**src/rtl/fifo_drain_packer.sv**
```systemverilog
// Drains an upstream FIFO one word at a time and packs the words into frames,
// flushing partial frames on idle timeout. Define PACKER_PARITY_EN to add frame_parity.
module fifo_drain_packer #(
  parameter int DATA_WIDTH      = 12,
  parameter int WORDS_PER_FRAME = 4,
  parameter int TIMEOUT         = 15,
  localparam int CW             = $clog2(WORDS_PER_FRAME + 1)
) (
  input  logic                                 clk,
  input  logic                                 rst,
  input  logic                                 fifo_empty,
  input  logic                                 fifo_valid,
  input  logic [DATA_WIDTH-1:0]                fifo_read_data,
  output logic                                 fifo_read_enable,
  output logic [DATA_WIDTH*WORDS_PER_FRAME-1:0] frame_data,
  output logic [DATA_WIDTH-1:0]                frame_checksum,
  output logic [CW-1:0]                        frame_count,
  output logic                                 frame_partial,
  output logic                                 frame_parity,
  output logic                                 frame_valid,
  input  logic                                 frame_ready
);

  typedef enum logic [1:0] {IDLE, REQ, WAIT, EMIT} state_t;

  localparam logic [CW-1:0] FULL_CNT = CW'(WORDS_PER_FRAME);
  localparam logic [CW-1:0] LAST_CNT = CW'(WORDS_PER_FRAME - 1);
  localparam logic [CW-1:0] ONE_CNT  = CW'(1);
  localparam logic [7:0]    TO_M1    = 8'(TIMEOUT - 1);

  state_t                state_reg;
  logic [7:0]            idle_cnt_reg;
  logic [CW-1:0]         count_reg;
  logic [DATA_WIDTH-1:0] checksum_reg;
  logic                  rd_en_reg;
  logic                  valid_reg;
  logic                  partial_reg;

  logic store_word;
  logic transfer_done;
  logic frame_pending;

  assign store_word    = (state_reg == WAIT) && fifo_valid;
  assign transfer_done = (state_reg == EMIT) && frame_ready;
  assign frame_pending = (count_reg != '0) && (count_reg != FULL_CNT);

  always_ff @(posedge clk or posedge rst) begin
    if (rst) begin
      state_reg    <= IDLE;
      idle_cnt_reg <= '0;
      count_reg    <= '0;
      checksum_reg <= '0;
      rd_en_reg    <= 1'b0;
      valid_reg    <= 1'b0;
      partial_reg  <= 1'b0;
    end else begin
      rd_en_reg <= 1'b0;
      case (state_reg)
        IDLE: begin
          // Timeout takes priority over a new read so a partial frame cannot be starved.
          if (frame_pending && idle_cnt_reg == TO_M1) begin
            idle_cnt_reg <= idle_cnt_reg + 8'd1;
            state_reg    <= EMIT;
            valid_reg    <= 1'b1;
            partial_reg  <= 1'b1;
          end else begin
            if (frame_pending) begin
              idle_cnt_reg <= idle_cnt_reg + 8'd1;
            end
            if (!fifo_empty) begin
              state_reg <= REQ;
              rd_en_reg <= 1'b1;
            end
          end
        end
        REQ: state_reg <= WAIT;
        WAIT: begin
          if (fifo_valid) begin
            count_reg    <= count_reg + ONE_CNT;
            checksum_reg <= checksum_reg + fifo_read_data;
            idle_cnt_reg <= '0;
            if (count_reg == LAST_CNT) begin
              state_reg <= EMIT;
              valid_reg <= 1'b1;
            end else begin
              state_reg <= IDLE;
            end
          end else begin
            state_reg <= IDLE;
          end
        end
        EMIT: begin
          if (frame_ready) begin
            state_reg    <= IDLE;
            idle_cnt_reg <= '0;
            count_reg    <= '0;
            checksum_reg <= '0;
            valid_reg    <= 1'b0;
            partial_reg  <= 1'b0;
          end
        end
        default: state_reg <= IDLE;
      endcase
    end
  end

  // Each slot is written only when the fill pointer selects it, so unfilled slots stay zero.
  for (genvar gi = 0; gi < WORDS_PER_FRAME; gi++) begin : g_slot
    logic [DATA_WIDTH-1:0] slot_reg;
    always_ff @(posedge clk or posedge rst) begin
      if (rst) begin
        slot_reg <= '0;
      end else if (transfer_done) begin
        slot_reg <= '0;
      end else if (store_word && count_reg == CW'(gi)) begin
        slot_reg <= fifo_read_data;
      end
    end
    assign frame_data[gi*DATA_WIDTH +: DATA_WIDTH] = slot_reg;
  end

`ifdef PACKER_PARITY_EN
  // Parity accumulates per stored word; empty slots contribute nothing.
  logic parity_reg;
  always_ff @(posedge clk or posedge rst) begin
    if (rst) begin
      parity_reg <= 1'b0;
    end else if (transfer_done) begin
      parity_reg <= 1'b0;
    end else if (store_word) begin
      parity_reg <= parity_reg ^ (^fifo_read_data);
    end
  end
  assign frame_parity = parity_reg;
`else
  assign frame_parity = 1'b0;
`endif

  assign fifo_read_enable = rd_en_reg;
  assign frame_checksum   = checksum_reg;
  assign frame_count      = count_reg;
  assign frame_partial    = partial_reg;
  assign frame_valid      = valid_reg;

endmodule
```
**config.mk**
```make
export PLATFORM = ihp-sg13g2
export DESIGN_NAME = fifo_drain_packer
export DESIGN_NICKNAME = d
export VERILOG_FILES = /design/src/rtl/fifo_drain_packer.sv
export SDC_FILE = /design/constraint.sdc
export NUM_CORES = 1
export LEC_CHECK = 0
export BUFFER_PORTS_ARGS = -buffer_cell sg13g2_buf_2
export CAP_MARGIN = 15
export CORE_MARGIN = 25
export CORE_UTILIZATION = 41
export DETAILED_ROUTE_END_ITERATION = 10
export PLACE_DENSITY = 0.66
export SYNTH_ARGS = -nofsm -noshare
export SYNTH_HDL_FRONTEND = slang
export SYNTH_SLANG_ARGS = --single-unit
```
**constraint.sdc**
```tcl
create_clock -name clk -period 1.6 [get_ports clk]
set_input_delay 0.08 -clock clk [delete_from_list [all_inputs] [get_ports clk]]
set_output_delay 0.08 -clock clk [all_outputs]
set_load 0.02 [all_outputs]
```
**ihp-sg13g2_excerpts/config.mk**
```make
# Some lines of ihp-sg13g2/config.mk
# The design's config.mk overrides what is set with ?=.
export DONT_USE_CELLS += \
sg13g2_lgcp_1 \
sg13g2_sighold \
sg13g2_slgcp_1 \
sg13g2_dfrbp_2
export CORE_MARGIN ?= 17.5
export PLACE_DENSITY ?= 0.65
export MIN_ROUTING_LAYER    ?= Metal2
export MAX_ROUTING_LAYER    ?= Metal5
```
**ihp-sg13g2_excerpts/tech.lef**
```lef
# Some lines of ihp-sg13g2/lef/sg13g2_tech.lef
LAYER Metal1
  TYPE ROUTING ;
  DIRECTION HORIZONTAL ;
  PITCH 0.42 ;
  WIDTH 0.16 ;
END Metal1
LAYER Metal2
  TYPE ROUTING ;
  DIRECTION VERTICAL ;
  PITCH 0.48 ;
  WIDTH 0.20 ;
END Metal2
LAYER Metal3
  TYPE ROUTING ;
  DIRECTION HORIZONTAL ;
  PITCH 0.42 ;
  WIDTH 0.20 ;
END Metal3
LAYER Metal4
  TYPE ROUTING ;
  DIRECTION VERTICAL ;
  PITCH 0.48 ;
  WIDTH 0.20 ;
END Metal4
LAYER Metal5
  TYPE ROUTING ;
  DIRECTION HORIZONTAL ;
  PITCH 0.42 ;
  WIDTH 0.20 ;
END Metal5
# Some lines of ihp-sg13g2/lef/sg13g2_stdcell.lef
SITE CoreSite
  CLASS CORE ;
  SIZE 0.48 BY 3.78 ;
END CoreSite
```
**ihp-sg13g2_excerpts/setRC.tcl**
```tcl
# Some lines of ihp-sg13g2/setRC.tcl
# Resistance in kohm and capacitance in pF, per um of wire. Final timing uses extracted values instead.
set_layer_rc -layer Metal2 -resistance 2.53519E-03 -capacitance 1.69121E-04
set_layer_rc -layer Metal3 -resistance 1.54329E-03 -capacitance 1.82832E-04
set_layer_rc -layer Metal4 -resistance 6.31424E-04 -capacitance 1.66454E-04
set_layer_rc -layer Metal5 -resistance 6.84051E-04 -capacitance 8.57431E-05
set_wire_rc -signal -resistance 2.07259E-03 -capacitance 1.73072E-04
set_wire_rc -clock -resistance 2.48603E-03 -capacitance 1.44812E-04
```
**ihp-sg13g2_excerpts/cells.lib**
```liberty
/* Excerpt of the cell library that the flow read, with its values unchanged. It holds, for a
   selection of cell families, the type with the most instances after synthesis (run 1). Some cells
   of the worst setup path after layout (run 1) are included. Delay tables are given for some arcs
   of that path. Where several tables fit an arc's edges, the slowest sets its delay; tables that
   set no delay on this path are left out. Other cells, attributes and tables are omitted. */
/* ihp-sg13g2/lib/sg13g2_stdcell_typ_1p20V_25C.lib */
library (sg13g2_stdcell_typ_1p20V_25C) {
  delay_model : table_lookup;
  capacitive_load_unit (1,pf);
  leakage_power_unit : "1pW";
  time_unit : "1ns";
  voltage_unit : "1V";
  nom_temperature : 25;
  nom_voltage : 1.2;
  operating_conditions (sg13g2_stdcell_typ_1p20V_25C) {
    process : 1;
    temperature : 25;
    voltage : 1.2;
  }
  lu_table_template (TIMING_DELAY_7x7ds1) {
    variable_1 : input_net_transition;
    variable_2 : total_output_net_capacitance;
  }
  cell (sg13g2_buf_1) {
    area : 7.2576;
    pin (X) {
      direction : "output";
      function : "A";
      timing () {
        related_pin : "A";
        timing_sense : positive_unate;
        timing_type : combinational;
        cell_rise (TIMING_DELAY_7x7ds1) {
          index_1 ("0.0186, 0.0966, 0.174, 0.3294, 0.6408, 1.263, 2.5074");
          index_2 ("0.001, 0.0234, 0.039, 0.0648, 0.108, 0.18, 0.3");
          values ( \
            "0.0497009, 0.115315, 0.158891, 0.230819, 0.350969, 0.551218, 0.884669", \
            "0.0829743, 0.149228, 0.192875, 0.26469, 0.385024, 0.585176, 0.91895", \
            "0.103788, 0.170779, 0.214343, 0.286279, 0.406452, 0.606907, 0.940268", \
            "0.132908, 0.202704, 0.246186, 0.317797, 0.437829, 0.63809, 0.971759", \
            "0.172056, 0.249008, 0.292117, 0.363637, 0.483223, 0.683356, 1.01661", \
            "0.224761, 0.315172, 0.358203, 0.429152, 0.5489, 0.747993, 1.08054", \
            "0.295565, 0.406667, 0.45348, 0.525325, 0.64542, 0.845755, 1.1786" \
          );
        }
      }
    }
    pin (A) {
      direction : "input";
      capacitance : 0.00226339;
      rise_capacitance : 0.00229273;
      fall_capacitance : 0.00223405;
    }
  }
  cell (sg13g2_dfrbpq_1) {
    area : 48.9888;
    cell_leakage_power : 510.516;
    pin (Q) {
      direction : "output";
      function : "IQ";
    }
    pin (CLK) {
      direction : "input";
      capacitance : 0.00276968;
      rise_capacitance : 0.00296935;
      fall_capacitance : 0.00253673;
    }
    pin (D) {
      direction : "input";
      capacitance : 0.00141962;
      rise_capacitance : 0.00140953;
      fall_capacitance : 0.00142972;
    }
    pin (RESET_B) {
      direction : "input";
      capacitance : 0.00508666;
      rise_capacitance : 0.00509659;
      fall_capacitance : 0.00507838;
    }
    ff (IQ,IQN) {
      clear : "RESET_B'";
      clocked_on : "CLK";
      next_state : "D";
    }
  }
  cell (sg13g2_mux2_1) {
    area : 18.144;
    cell_leakage_power : 246.339;
    pin (X) {
      direction : "output";
      function : "(!S*A0)+(S*A1)";
    }
    pin (A0) {
      direction : "input";
      capacitance : 0.00278055;
      rise_capacitance : 0.00282301;
      fall_capacitance : 0.00273808;
    }
    pin (A1) {
      direction : "input";
      capacitance : 0.00288461;
      rise_capacitance : 0.0029269;
      fall_capacitance : 0.00284232;
    }
    pin (S) {
      direction : "input";
      capacitance : 0.00505031;
      rise_capacitance : 0.00509659;
      fall_capacitance : 0.00500403;
    }
  }
  cell (sg13g2_nand2_1) {
    area : 7.2576;
    cell_leakage_power : 81.2456;
    pin (Y) {
      direction : "output";
      function : "!(A*B)";
    }
    pin (A) {
      direction : "input";
      capacitance : 0.00288593;
      rise_capacitance : 0.00292764;
      fall_capacitance : 0.00284422;
    }
    pin (B) {
      direction : "input";
      capacitance : 0.00297812;
      rise_capacitance : 0.00309603;
      fall_capacitance : 0.0028602;
    }
  }
  cell (sg13g2_o21ai_1) {
    area : 9.072;
    cell_leakage_power : 126.64;
    pin (Y) {
      direction : "output";
      function : "!((A1+A2)*B1)";
      timing () {
        related_pin : "A1";
        timing_sense : negative_unate;
        timing_type : combinational;
        cell_rise (TIMING_DELAY_7x7ds1) {
          index_1 ("0.0186, 0.0966, 0.174, 0.3294, 0.6408, 1.263, 2.5074");
          index_2 ("0.001, 0.0234, 0.039, 0.0648, 0.108, 0.18, 0.3");
          values ( \
            "0.0668415, 0.223627, 0.330984, 0.508018, 0.804765, 1.29807, 2.12143", \
            "0.0953483, 0.256032, 0.363672, 0.540956, 0.837477, 1.33134, 2.15476", \
            "0.113884, 0.283765, 0.391799, 0.569293, 0.86581, 1.36012, 2.18272", \
            "0.14018, 0.334521, 0.447091, 0.626565, 0.923634, 1.41808, 2.24234", \
            "0.177062, 0.419033, 0.545726, 0.737104, 1.04045, 1.5361, 2.35958", \
            "0.230108, 0.545586, 0.69841, 0.92049, 1.25197, 1.76604, 2.59242", \
            "0.311662, 0.729801, 0.929623, 1.20332, 1.59581, 2.17108, 3.04503" \
          );
        }
      }
    }
    pin (A1) {
      direction : "input";
      capacitance : 0.00337155;
      rise_capacitance : 0.00346418;
      fall_capacitance : 0.00327892;
    }
    pin (A2) {
      direction : "input";
      capacitance : 0.0033406;
      rise_capacitance : 0.00352754;
      fall_capacitance : 0.00315366;
    }
    pin (B1) {
      direction : "input";
      capacitance : 0.00320963;
      rise_capacitance : 0.00329962;
      fall_capacitance : 0.00311964;
    }
  }
  cell (sg13g2_xnor2_1) {
    area : 14.5152;
    pin (Y) {
      direction : "output";
      function : "!(A^B)";
      timing () {
        related_pin : "B";
        timing_sense : positive_unate;
        timing_type : combinational;
        when : "A";
        cell_rise (TIMING_DELAY_7x7ds1) {
          index_1 ("0.0186, 0.0966, 0.174, 0.3294, 0.6408, 1.263, 2.5074");
          index_2 ("0.001, 0.0234, 0.039, 0.0648, 0.108, 0.18, 0.3");
          values ( \
            "0.0680719, 0.134896, 0.177704, 0.248856, 0.36832, 0.567506, 0.899342", \
            "0.100331, 0.168662, 0.211868, 0.283028, 0.402285, 0.601294, 0.933372", \
            "0.121679, 0.190904, 0.234317, 0.305513, 0.424818, 0.623668, 0.955764", \
            "0.151833, 0.223555, 0.266759, 0.337825, 0.457747, 0.656362, 0.988317", \
            "0.193827, 0.272249, 0.315637, 0.386263, 0.505466, 0.704191, 1.03646", \
            "0.248798, 0.339586, 0.384086, 0.45566, 0.573466, 0.77121, 1.1025", \
            "0.320612, 0.432492, 0.480335, 0.552726, 0.672576, 0.87284, 1.20327" \
          );
        }
      }
    }
    pin (A) {
      direction : "input";
      capacitance : 0.00562179;
      rise_capacitance : 0.00565498;
      fall_capacitance : 0.0055886;
    }
    pin (B) {
      direction : "input";
      capacitance : 0.00508831;
      rise_capacitance : 0.00510961;
      fall_capacitance : 0.00506701;
    }
  }
}
```
-- Yosys cells after proc, flatten, opt, wreduce, memory -nomap -nowiden
Index checks and enable logic that the tools add are counted.
- register bits after elaboration: 76
- bits of input ports: 17
- output and inout port bits: 67
- word-level logic and storage cells: 85
- add/sub/neg operators: 3
- equality and inequality tests: 14
- muxes and demuxes: 34
- reductions and logical operators: 23
- operators with widths (kind ; number):
    $mux 12 ; 10
    $mux 8 ; 4
    $pmux 12 s2 ; 1
    $pmux 8 s3 ; 1
    $add 12x12->12 ; 1
    $reduce_bool 2->1 ; 6
    $mux 2 ; 5
    $ne 3x3->1 const B ; 3
    $add 8x1->8 const B ; 1
    $eq 8x4->1 const B ; 1
    $logic_and 1x1->1 ; 8
    $pmux 2 s4 ; 1
    $mux 1 ; 7
    $eq 3x2->1 const B ; 2
    $mux 3 ; 2
    $ne 2x2->1 const B ; 3
    $pmux 3 s2 ; 1
    $reduce_and 3->1 ; 2
    $reduce_bool 3->1 ; 2
    $reduce_and 5->1 ; 1
    $eq 2x2->1 const B ; 2
    $reduce_and 4->1 ; 1
    $add 3x1->3 const B ; 1
    $eq 3x1->1 const B ; 1
    other kinds (7) ; 7

-- Longest topological paths before layout
Gate-level depths: netlist (run 1).
- word-level depth: 5
- gate-level depth with buffers: 8
- mapped depth without buffers: 7

-- Worst setup path before layout (run 1)
Ideal clock, no wire load.
- kind: register to register
- start: reg checksum_reg[1] (netlist: frame_checksum[1])
- end: reg checksum_reg[10] (netlist: frame_checksum[10])
- library setup time: 0.124 ns
- arrival: 1.358 ns
- data required time: 1.476 ns
- path slack: 0.118 ns
- stages on the path, launching flop included: 8
- path buffers: 0
- period minus slack after synthesis: 1.482 ns
- cell sequence: dfrbpq_1 a22oi_1 nor2_2 a22oi_1 o21ai_1 o21ai_1 mux2_1 or4_1
- longest elaborated chain between the ends: 3
- ends and longest elaborated chain (element ; RTL line ; text):
    start, declared ; 34 ; logic [DATA_WIDTH-1:0] checksum_reg;
    start signal, assigned ; 80 ; checksum_reg <= checksum_reg + fifo_read_data;
    $add 12x12->12 ; 80 ;
    $mux 12 ; 78 ; if (fifo_valid) begin
    $pmux 12 s2 ; 58 ; case (state_reg)
Every way passes these cells. The select of a mux whose other input is x is not followed.
A chain may end at the register's enable or synchronous reset.

-- Final worst setup path (run 1)
- start: reg checksum_reg[2] (netlist: frame_checksum[2])
- end: reg checksum_reg[8] (netlist: frame_checksum[8])
The elaborated chain is that of the path after synthesis.

-- Cells and area after synthesis (run 1), for the excerpt's cell types
- instances and area (cell type ; number ; area (sq um)):
    dfrbpq_1 ; 76 ; 3723.1
    nand2_1 ; 59 ; 428.2
    mux2_1 ; 39 ; 707.6
    o21ai_1 ; 36 ; 326.6
    buf_1 ; 15 ; 108.9
    xnor2_1 ; 9 ; 130.6
    other types (25) ; 150 ; 1369.6
    total ; 384 ; 6794.6

-- Cell delays on the worst setup path of the routed design (run 1)
Loads are pin plus wire capacitance. Wire resistance can move a delay away from a plain table lookup.
- kind: register to register
- launch clock arrival: 0.3342 ns
- arcs (cell type ; arc ; edge in and out ; input wire delay (ns) ; input slew (ns) ; fanout ; load (pF) ; cell delay (ns) ; output arrival (ns)):
    dfrbpq_1 ; CLK -> Q ; rise -> rise ; 0.0000 ; 0.0364 ; 6 ; 0.0242 ; 0.2323 ; 0.5665
    a22oi_1 ; A1 -> Y ; rise -> fall ; 0.0003 ; 0.1042 ; 1 ; 0.0040 ; 0.0926 ; 0.6594
    o21ai_1 ; A1 -> Y ; fall -> rise ; 0.0000 ; 0.0629 ; 2 ; 0.0082 ; 0.1344 ; 0.7938
    buf_1 ; A -> X ; rise -> rise ; 0.0001 ; 0.1155 ; 2 ; 0.0077 ; 0.1078 ; 0.9017
    a221oi_1 ; A2 -> Y ; rise -> fall ; 0.0001 ; 0.0428 ; 1 ; 0.0048 ; 0.0828 ; 0.9845
    nor4_1 ; A -> Y ; fall -> rise ; 0.0000 ; 0.0786 ; 1 ; 0.0099 ; 0.2410 ; 1.2255
    xnor2_1 ; B -> Y ; rise -> rise ; 0.0001 ; 0.2178 ; 2 ; 0.0079 ; 0.1518 ; 1.3775
    a21o_1 ; A2 -> X ; rise -> rise ; 0.0001 ; 0.1206 ; 1 ; 0.0036 ; 0.1338 ; 1.5113
    a21o_1 ; A2 -> X ; rise -> rise ; 0.0000 ; 0.0422 ; 1 ; 0.0018 ; 0.0973 ; 1.6086
- arrival: 1.6086 ns
- data required time: 1.8221 ns
- path slack: 0.2135 ns

==> results.txt, run 1 <==
* Actual slew at the worst max-slew pin: between 300 and 400 ps
- TritonCTS built the clock tree.
- Clock sinks: 76
- Post-synthesis sequential element count: 76
- The number of nets in the synthesized netlist is 401.
- Cell accounting for the most synthesized area: dfrbpq_1
- Dividing total power by cell area gives a power density of approximately 950 mW/mm2.
- In the routed layout, each cell is associated on average with a via count of about 6.1.
- Wire segments on Metal4 add up to around 320 um in the final route.
- Registers take 0.00372 mm2.
- Synthesis instantiated 31 different standard cells from the library.
- The first global-routing pass estimated between 20,000 and 25,000 um of wire.
- Final worst-path cycle share: 0.867
* Total gr overflow: 0
* Critical Path End Type: register
- Detailed placement finished with a half-perimeter wire length of roughly 12,000 um.
- Floorplan die area: around 0.032 mm2
- Number of max-fanout violations in the final report: 1
- Area of the mapped netlist: 0.00679 mm2
- Once detail routing completed, the nets flagged for antenna violations numbered 0.
- Port buffering added slightly above 80 buffers.
* Commonest cells after routing, fill and taps aside: buf_2 (84), dfrbpq_1 (76), nand2_1 (59)
- Placer Congestion: about 0.57
* Sum of negative setup slack: 0 ps
- Of the post-synthesis cell area, the dominant cell type holds 0.548.
* Leakage power total: between 500 and 600 nW
- The initialized floorplan defines 33 standard-cell rows.
* Endpoint arrival time on the critical path: 1610 ps
- Number of antenna violations at the first check in global routing: 0
- Starting utilization of the core area: 0.425
- By area the synthesized netlist is led by dfrbpq_1 (55%), mux2_1 (10%), nand2_1 (6.3%), o21ai_1 (4.8%), a21oi_1 (4.5%).
* Max transition margin: 0.856
- At the later pin of the worst-skew pair, clock insertion delay measures approximately 330 ps.
* Setup CP Type: register to register
* Cells resized by post-CTS repair: 0
* Vias: 3,196
* Largest fanout on the critical path: 6
- Pin count of the biggest net entering global routing: 17
- Cells after Synth: 384
- The tool flagged a number of max-cap violations equal to 0.
- Of the synthesized area, sequential elements account for 0.548.
- The H-tree was split into 4 levels.
* Overall power after layout: between 7 and 8 mW
- Leaving out fill and tap cells, the most frequent cell in the layout is buf_2.
- The core region is about 0.016 mm2.
- Metal3 wire length: about 7000 um
- The routed design has around 15,000 um of wire.
* Startpoint class of the critical path: register
- After detailed routing, the average wire length per cell comes to around 29 um.
- The number of global-route vias before repair is 3,318.
- After synthesis, the mean cell area works out to between 15 and 20 um2.
- The first TritonRoute pass finished after 4 iterations.
- The run finished, with violations left.
* Flip-flop count of the largest register after layout: 48
* Slew Limit Fails: 0
- Of the cells placed in the final design, the portion with a size suffix greater than 1 is 0.203.
- Register-to-Register Path Depth: 8
- After detailed routing, the number of remaining DRC violations is 0.
- Number of clock buffers inserted by TritonCTS: 17
- Hold depth: 4
- Footprint of the multi-input gates: slightly below 0.003 mm2
- Final antenna diode count: 0
- Data on the critical path is required at its endpoint by 1820 ps.
- I/O Pins: 84
- Area Overhead vs Synth: 22.9%
- Final worst path period need: 1390 ps
- The flow inserted 0 tap cells.
- Cell chosen for the clock root: buf_4
* Layout net count: between 500 and 600
* All-Layer GR Usage: 0.0652
* Number of warning messages in the yosys log: 1
- In this run the vertical extent of the chip is 179 um.
- Timing would allow up to 721 MHz.
* Number of filler instances in the final layout: about 900
- Worst min-delay path class: primary input to register
* Failing checks: max-fanout violations
* Wire length on Metal2: 7820 um
- Between clock sinks in the finished design, the worst skew comes to around 5.4 ps.
- Predominant post-synthesis flop cell: dfrbpq_1
- The detailed router finished its first iteration with approximately 140 violations.
* Final Setup Violations: 0
- The worst-case IR drop observed on VDD is about 8500 uV.
* Chip Width: around 180 um
- No sink is reached through more buffers than the 2 on the longest clock path.
* Number of hold violations in the final report: 0
- Setup repair after global routing missed its margin: no
- Clock-pin slew was measured on the worst setup and hold paths at about 40 ps.
[what timing repair did]
| action | CTS | global route |
|---|---|---|
| setup endpoints to repair | 0 | 2 |
| setup buffers | 0 | 1 |
| endpoints found under the hold margin | 13 | 0 |
| hold buffers | 12 | 0 |
[metrics by stage]
stage          utilization  hold slack, ps  instances  instance area (um2)  setup WS [ps]
2_1_floorplan            -             140        384                 6800            118
3_3_place_gp         0.484             230        492                 7730            257
3_5_place_dp         0.484             233        492                 7730            229
4_1_cts              0.522            17.5        525                 8340            202
5_1_grt              0.522            35.7        526                 8350           43.2
6_report             0.522            33.6        526                 8350            213
[critical path: stages (launching register included)]
cell and delay (ps):
dfrbpq_1 230, a22oi_1 90, o21ai_1 130, buf_1 110, a221oi_1 80, nor4_1 240
xnor2_1 150, a21o_1 130, a21o_1 100
[worst paths after layout]
path,startpoint,to,slack [ps]
worst max-delay path,frame_checksum[2]$_DFFE_PP0P_,frame_checksum[8]$_DFFE_PP0P_,210
worst min-delay path,frame_ready,state_reg[0]$_DFFE_PP0P_,30
worst max register to register,frame_checksum[2]$_DFFE_PP0P_,frame_checksum[8]$_DFFE_PP0P_,210
worst min register to register,g_slot[3].slot_reg[11]$_DFFE_PP0P_,g_slot[3].slot_reg[11]$_DFFE_PP0P_,300
max in group asynchronous,rst,g_slot[1].slot_reg[3]$_DFFE_PP0P_,690
min in group asynchronous,rst,state_reg[1]$_DFFE_PP0P_,380
[kinds of logic (layout without fill, tap and decap cells)]
group	Yosys count	count (layout)	share of synthesized area
xor gates and xnor gates	11	11	0.0235
muxes	39	39	0.104
other	1	1	0.00107
and+or+nand+nor	144	144	0.176
AOI/OAI and AO/OA	85	85	0.120
buffers and inverters	28	170	0.0270
DFF	76	76	0.548
[cell usage after synthesis (2+ instances only)]
cell      number
a221oi_1       3
or3_1          2
and2_1        13
nor2_1        33
inv_1         12
a22oi_1        8
buf_1         15
nand3_1        7
nand3b_1       3
nor2b_1        4
a21oi_1       34
nand2b_1       2
a21o_1         4
o21ai_1       36
nor3_1         8
or2_1          2
dfrbpq_1      76
nand2_1       59
nor4_1         3
xor2_1         2
mux2_1        39
nor2_2         2
xnor2_1        9
[power by group]
group / internal (mW) / switching [mW] / total, mW
Combinational: 1.09 / 1.40 / 2.49
Sequential: 3.74 / 0.397 / 4.14
Clock: 0.760 / 0.509 / 1.27
Total: 5.59 / 2.30 / 7.90
[per-layer routing]
layer,vias up,track usage,share of wire
Metal1,1662,-,-
Metal2,1483,0.160,0.52
Metal3,51,0.105,0.46
Metal4,0,0.00100,0.021
Metal5,-,0,0
[final cells by class]
class / instances / area share
inverter: 12 / 0.00804
timing repair buffer: 137 / 0.150
clock inverter: 4 / 0.00261
multi-input combinational: 279 / 0.345
sequential: 76 / 0.446
clock buffer: 17 / 0.0469
tie: 1 / 0.000869
Note: power is estimated with default switching activity, not from simulation.
==> run 2, diff against run 1 <==
--- a/config.mk
+++ b/config.mk
@@ -7,10 +7,10 @@
 export LEC_CHECK = 0
 export BUFFER_PORTS_ARGS = -buffer_cell sg13g2_buf_2
 export CAP_MARGIN = 15
+export CORE_ASPECT_RATIO = 0.7
 export CORE_MARGIN = 25
 export CORE_UTILIZATION = 41
 export DETAILED_ROUTE_END_ITERATION = 10
-export PLACE_DENSITY = 0.66
 export SYNTH_ARGS = -nofsm -noshare
 export SYNTH_HDL_FRONTEND = slang
 export SYNTH_SLANG_ARGS = --single-unit
==> constraint.sdc (replaced) <==
create_clock -name clk -period 1.65 [get_ports clk]
set_input_delay 0.0825 -clock clk [delete_from_list [all_inputs] [get_ports clk]]
set_output_delay 0.0825 -clock clk [all_outputs]
set_load 0.02 [all_outputs]
==> results.txt, run 2 (synthesis gave the netlist of run 1 again) <==
- The run finished, with violations left.
* Failing checks: max-fanout violations
- In the final layout, the share of cells above drive strength 1 is 0.209.
* Max Cap Viol: 0
* CTS tree: built
* All-Layer GR Usage: 0.0643
* Startpoint class of the critical path: primary input
- STA puts the critical path data arrival time at roughly 1600 ps.
- Global-route wire length before repair: around 23,000 um
- The number of max-fanout violations in the final report was 1.
- The detailed router put a total of 7380 um of wire on Metal2.
- Pin count of the biggest net entering global routing: 17
- Number of filler instances in the final layout: approximately 900
- From synthesis to final layout, the design area changed by 26.6%.
* Vias in the first global route: 3,349
- Buffers inserted during clock tree synthesis total 17.
- DRC: 0
- In this run, post-CTS repair resized a total of 0 instances.
- Minimum setup slack in the final design: about 180 ps
- The final-report max-slew violation count is 0.
- WL/cell: between 20 and 30 um
- Number of port buffers: 82
- In the final timing run, aggregate negative setup slack is 0 ps.
* Final worst-path cycle share: 0.892
* Max transition margin: 0.823
* Floorplan die area: 0.0322 mm2
- Layout net count: about 530
- Largest fanout on the critical path: 5
- Footprint of the multi-input gates: 0.00288 mm2
- Final WL: between 10,000 and 15,000 um
- Worst min-delay path class: primary input to register
- 0 antenna diodes ended up in the layout.
- For flop-to-flop paths, the worst setup slack is between 150 and 200 ps.
- After the first detailed-routing iteration, the DRC count stood at 142.
- Inserted tap cell count: 0
* Actual slew at the worst max-slew pin: between 400 and 500 ps
* Worst hold slack after final layout: around 23 ps
- Post-layout instance count excluding filler cells: between 500 and 600
- CTS clk-pin slew, worst paths: approximately 30 ps
* Sequential fraction of design power: 0.473
- The analysis attributes to net switching a power of approximately 2.3 mW.
- 84 I/O pins were placed.
* Final Setup Violations: 0
- Sequential Area: 0.00372 mm2
* Final worst path period need: roughly 1500 ps
* Critical Path End Type: register
- In this run the remaining antenna-violating nets after routing total 0.
- The clock reaches the later pin of the worst-skew pair after approximately 300 ps.
* Starting utilization of the core area: 0.419
- For this design, the sink count on the clock tree is 76.
- Cell chosen for the clock root: buf_8
- Of the total power, the clock network draws 0.244.
- Measured along the x axis, the die boundary spans just over 200 um.
- Hold depth: 3
* Vert. Die Dim: ~160 um
* Setup skew after layout: between 8 and 9 ps
- Of the total power, combinational logic draws 0.283.
- IR analysis of the VDD net gives a maximum drop of just over 8000 uV.
- Leaving out fill and tap cells, the most frequent cells in the layout are buf_2 (83), dfrbpq_1 (76), nand2_1 (59).
- Placement-stage worst setup slack: between 150 and 200 ps
* Vias: between 3,000 and 4,000
- Pwr Density: ~1000 mW/mm2
- The library cell used most frequently in the layout, excluding fill and tap cells, is buf_2.
* Number of antenna violations at the first check in global routing: 0
- Number of hold violations in the final report: 0
* FMAX: a little under 700 MHz
- Detailed Routing Iterations Pass 1: 4
* Share of total power consumed by net switching: 0.275
* Cell Count Post-Placement: between 400 and 500
- At the end of routability-driven placement, the weighted congestion stood at approximately 0.53.
- For the worst flop-to-flop path, the logic depth is 7.
* Setup repair after global routing missed its margin: no
* Cell internal power dissipation: just over 6 mW
- After legalization and detailed placement, the total HPWL measured around 12,000 um.
- Data on the critical path is required at its endpoint by approximately 1800 ps.
- Routed length on Metal4: around 60 um
- The analysis attributes to cell leakage a power of roughly 530 nW.
- CTS built an H-tree with a depth of 4.
* CTS max path bufs: 2
- Metal3 wire length: ~7500 um
- The critical path is of the primary input to register type.
* Placeable core region: between 0.015 and 0.02 mm2
- Total gr overflow: 0
- Via count normalized by instance count: ~6.0
- The floorplan has 28 rows.
* Flip-flop count of the largest register after layout: between 40 and 50
-- run 2: worst max-delay path, stage by stage --
cell           delay, ps
dlygate4sd3_1        360
buf_2                100
a22oi_1              150
nor2_2                90
a22oi_1              120
o21ai_1              150
o21ai_1              190
mux2_1               200
or4_1                200
-- run 2: area by class of cell --
type / instances / share of cell area
Multi-Input combinational cell: 279 / 0.335
Tie cell: 1 / 0.000843
Timing Repair Buffer: 127 / 0.135
Clock inverter: 4 / 0.00253
Sequential cell: 76 / 0.433
Clock buffer: 17 / 0.0871
Inverter: 12 / 0.00759
-- run 2: metal layers --
metal   up-vias  GRT usage  part of all wire
Metal1     1655          -                 -
Metal5        -          0                 0
Metal3       24      0.115              0.50
Metal2     1423      0.145              0.50
Metal4        0          0            0.0040
-- run 2: power groups by stage --
| stage | combinational [mW] | sequential (mW) | clock [mW] |
|---|---|---|---|
| final | 2.39 | 4.01 | 2.07 |
| after global routing | 2.64 | 4.09 | 2.19 |
| after detailed placement | 2.42 | 4.03 | 0 |
| after global placement | 2.40 | 4.01 | 0 |
| after CTS | 2.45 | 4.01 | 2.10 |
| after floorplan | 1.06 | 4.37 | 0 |
-- run 2: path summary, 6_finish.rpt --
| kind | from | end |
|---|---|---|
| hold / removal | fifo_read_data[6] | g_slot[3].slot_reg[6]$_DFFE_PP0P_ |
| min in group asynchronous | rst | g_slot[2].slot_reg[10]$_DFFE_PP0P_ |
| hold reg to reg | frame_partial$_DFFE_PP0P_ | frame_partial$_DFFE_PP0P_ |
| setup / recovery | fifo_read_data[1] | frame_checksum[10]$_DFFE_PP0P_ |
| setup reg to reg | frame_checksum[2]$_DFFE_PP0P_ | frame_checksum[10]$_DFFE_PP0P_ |
| max in group asynchronous | rst | frame_checksum[0]$_DFFE_PP0P_ |
-- run 2: per-stage QoR --
step	cell area, um2	util	total power [mW]
after floorplan	6790	-	5.43
after global placement	7730	0.477	6.41
after detailed placement	7730	0.477	6.46
after CTS	8600	0.531	8.55
after global routing	8610	0.531	8.91
final	8610	0.531	8.47
-- run 2: timing repair --
item,in CTS,in global routing
endpoints found under the setup margin,0,1
setup buffers,0,1
hold buffers,6,0
hold endpoints to repair,6,0
==> run 3, diff against run 2 <==
--- a/config.mk
+++ b/config.mk
@@ -7,10 +7,13 @@
 export LEC_CHECK = 0
 export BUFFER_PORTS_ARGS = -buffer_cell sg13g2_buf_2
 export CAP_MARGIN = 15
+export CELL_PAD_IN_SITES_DETAIL_PLACEMENT = 1
+export CELL_PAD_IN_SITES_GLOBAL_PLACEMENT = 2
 export CORE_ASPECT_RATIO = 0.7
 export CORE_MARGIN = 25
-export CORE_UTILIZATION = 41
+export CORE_UTILIZATION = 39
 export DETAILED_ROUTE_END_ITERATION = 10
+export PLACE_DENSITY_LB_ADDON = 0.1
 export SYNTH_ARGS = -nofsm -noshare
 export SYNTH_HDL_FRONTEND = slang
 export SYNTH_SLANG_ARGS = --single-unit
==> results.txt, run 3 (synthesis gave the netlist of run 1 again) <==
- The flow ran to the end, but the final reports show violations.
* Failing checks: max-fanout violations
* Share of final-layout standard cells stronger than drive strength 1: 0.207
- Final WL: about 17,000 um
* Row Count: 28
- I/O Pins: 84
- The first global-routing pass estimated approximately 26,000 um of wire.
- For this design the static power due to leakage is about 500 nW.
- Pin count of the biggest net entering global routing: 17
* Metal3 wire length: between 8000 and 9000 um
- The detail route stage leaves a number of antenna-violating nets equal to 0.
- Routability-driven placement finished with a final weighted congestion of 0.536.
- Worst hold slack after final layout: 24.1 ps
* Setup repair after global routing missed its margin: no
- The register with the most flip-flops in the layout has 48 of them.
- Post-CTS Setup Repair Bufs: 0
* Number of max-fanout violations in the final report: 1
- Setup violations remaining at the end of the flow were counted as 0.
* CTS tree: built
* Cells resized by post-CTS repair: 0
* Critical Path End Type: register
- Number of hold violations in the final report: 0
- Relative to the synthesized area, the layout overhead comes to 26.2%.
- Routed length on Metal4: approximately 95 um
- Setup skew after layout: between 7 and 8 ps
- Power share of the clock group: 0.245
* Number of filler instances in the final layout: approximately 1,100
- The signal on the critical path passes through dlygate4sd3_1, buf_2, a22oi_1, nor2_2, a22oi_1, o21ai_1, o21ai_1, mux2_1, or4_1.
- Most common cell after layout, fill and taps aside: buf_2
* Largest fanout on the critical path: 5
- Max Cap Viol: 0
* Max transition margin: 0.832
- Number of port buffers: 82
- Derived from the worst setup path, the maximum achievable clock frequency is 638 MHz.
- In the layout the commonest cells are buf_2 (84), dfrbpq_1 (76), nand2_1 (59).
- Combinational fraction of design power: 0.282
- Skew-Pair Late Insertion Delay: 300 ps
* Net Sw Power: about 2.4 mW
- 0 antenna diodes ended up in the layout.
- Post-layout instance count excluding filler cells: 516
- Using the TritonRoute via totals, the vias-per-cell ratio works out to just over 6.
* Starting utilization of the core area: 0.409
* Total gr overflow: 0
- Worst min-delay path class: primary input to register
* Layout net count: approximately 530
- Hold depth: 3
- Library cell contributing the largest single delay on the critical path: dlygate4sd3_1
- Sum of net half-perimeters after detailed placement: 13,600 um
- After clock tree synthesis, the clock-pin slew on the worst setup and hold paths is around 30 ps.
- Worst ir drop on vdd: just under 8000 uV
* Number of antenna violations at the first check in global routing: 0
- The floorplan step defined a die boundary enclosing about 0.033 mm2.
- Of the available clock period, the critical path in the final layout requires 0.950.
* Endpoint arrival time on the critical path: approximately 1700 ps
* Critical path data required time: ~1800 ps
* WL/cell: between 30 and 40 um
- Vias: around 3,200
- Final worst path period need: approximately 1600 ps
* Share of total power consumed by net switching: 0.285
* Inserted tap cell count: 0
- In this run the power density over the cells is between 900 and 1000 mW/mm2.
* Number of hold buffers added after cts: 5
- Placeable core region: between 0.015 and 0.02 mm2
- DRC: 0
- STA classifies the critical path startpoint as a primary input.
- Slew Limit Fails: 0
- For the final routed database, the setup TNS stands at 0 ps.
* Cell Count Post-Placement: 490
* DRC marker count from the first detailed-route iteration: 135
- For this run, the detailed router's first-pass iteration total came to 4.
- The tree built by TritonCTS fans out to 76 sinks.
* Placement-stage worst setup slack: around 110 ps
* Vias in the first global route: ~3,500
* All-Layer GR Usage: 0.0710
* Vert. Die Dim: approximately 160 um
- At the pin with the least slew margin, the transition time is between 400 and 500 ps.
- In this design, the stage delay of the slowest critical-path cell is about 370 ps.
- The floorplan step set the die width to just over 200 um.
* CTS max path bufs: 2
- Clock tree synthesis selected as its root buffer the cell buf_8.
- Cell internal power dissipation: ~6.1 mW
- Wire length on Metal2: about 8700 um
- The share of total power dissipated in sequential elements is 0.473.
* Setup CP Type: primary input to register
- Minimum setup slack in the final design: 82.4 ps
- The number of clock buffers added by TritonCTS is 17.
- Register-to-Register Path Depth: 7
- H-Tree Depth: 4
## run 3: power groups by stage
stage / sequential [mW] / clock, mW / combinational (mW)
floorplan: 4.37 / 0 / 1.06
global placement: 4.05 / 0 / 2.42
detailed placement: 4.08 / 0 / 2.46
CTS: 4.07 / 2.13 / 2.48
global route: 4.15 / 2.21 / 2.68
finish: 4.05 / 2.10 / 2.42
## run 3: final timing paths
check                                                  start                                  to  slack [ps]
max in group asynchronous                                rst  g_slot[1].slot_reg[10]$_DFFE_PP0P_        1010
min reg2reg                g_slot[3].slot_reg[7]$_DFFE_PP0P_   g_slot[3].slot_reg[7]$_DFFE_PP0P_         300
min                                        fifo_read_data[6]   g_slot[3].slot_reg[6]$_DFFE_PP0P_          20
min in group asynchronous                                rst  g_slot[3].slot_reg[11]$_DFFE_PP0P_         270
max                                        fifo_read_data[1]      frame_checksum[10]$_DFFE_PP0P_          80
max reg2reg                    frame_checksum[2]$_DFFE_PP0P_      frame_checksum[10]$_DFFE_PP0P_         110
## run 3: cell type report
cell class	count	area, um2	area share
Sequential cell	76	3720	0.434
Clock buffer	17	749	0.0874
Tie cell	1	7.26	0.000846
Inverter	12	65.3	0.00762
Clock inverter	4	21.8	0.00254
Timing Repair Buffer	127	1130	0.131
Multi-Input combinational cell	279	2880	0.336
## run 3: critical path, delay by kind of cell
family	cells	cell delay [ps]
AO/OA/AOI/OAI	4	690
buffers and inverters	2	470
AND/OR/NAND/NOR	2	300
multiplexers	1	200
## run 3: layer usage
metal | GRT usage | vias to the layer above | part of all wire
Metal1 | - | 1645 | -
Metal2 | 0.161 | 1500 | 0.50
Metal3 | 0.126 | 29 | 0.49
Metal4 | 0 | 0 | 0.0055
Metal5 | 0 | - | 0
## run 3: per-stage QoR
stage                     instance area [um2]   util  power, mW
after floorplan                          6790      -       5.43
after global placement                   7720  0.465       6.47
after detailed placement                 7720  0.465       6.54
after CTS                                8570  0.516       8.68
after global routing                     8570  0.516       9.03
final                                    8570  0.516       8.57
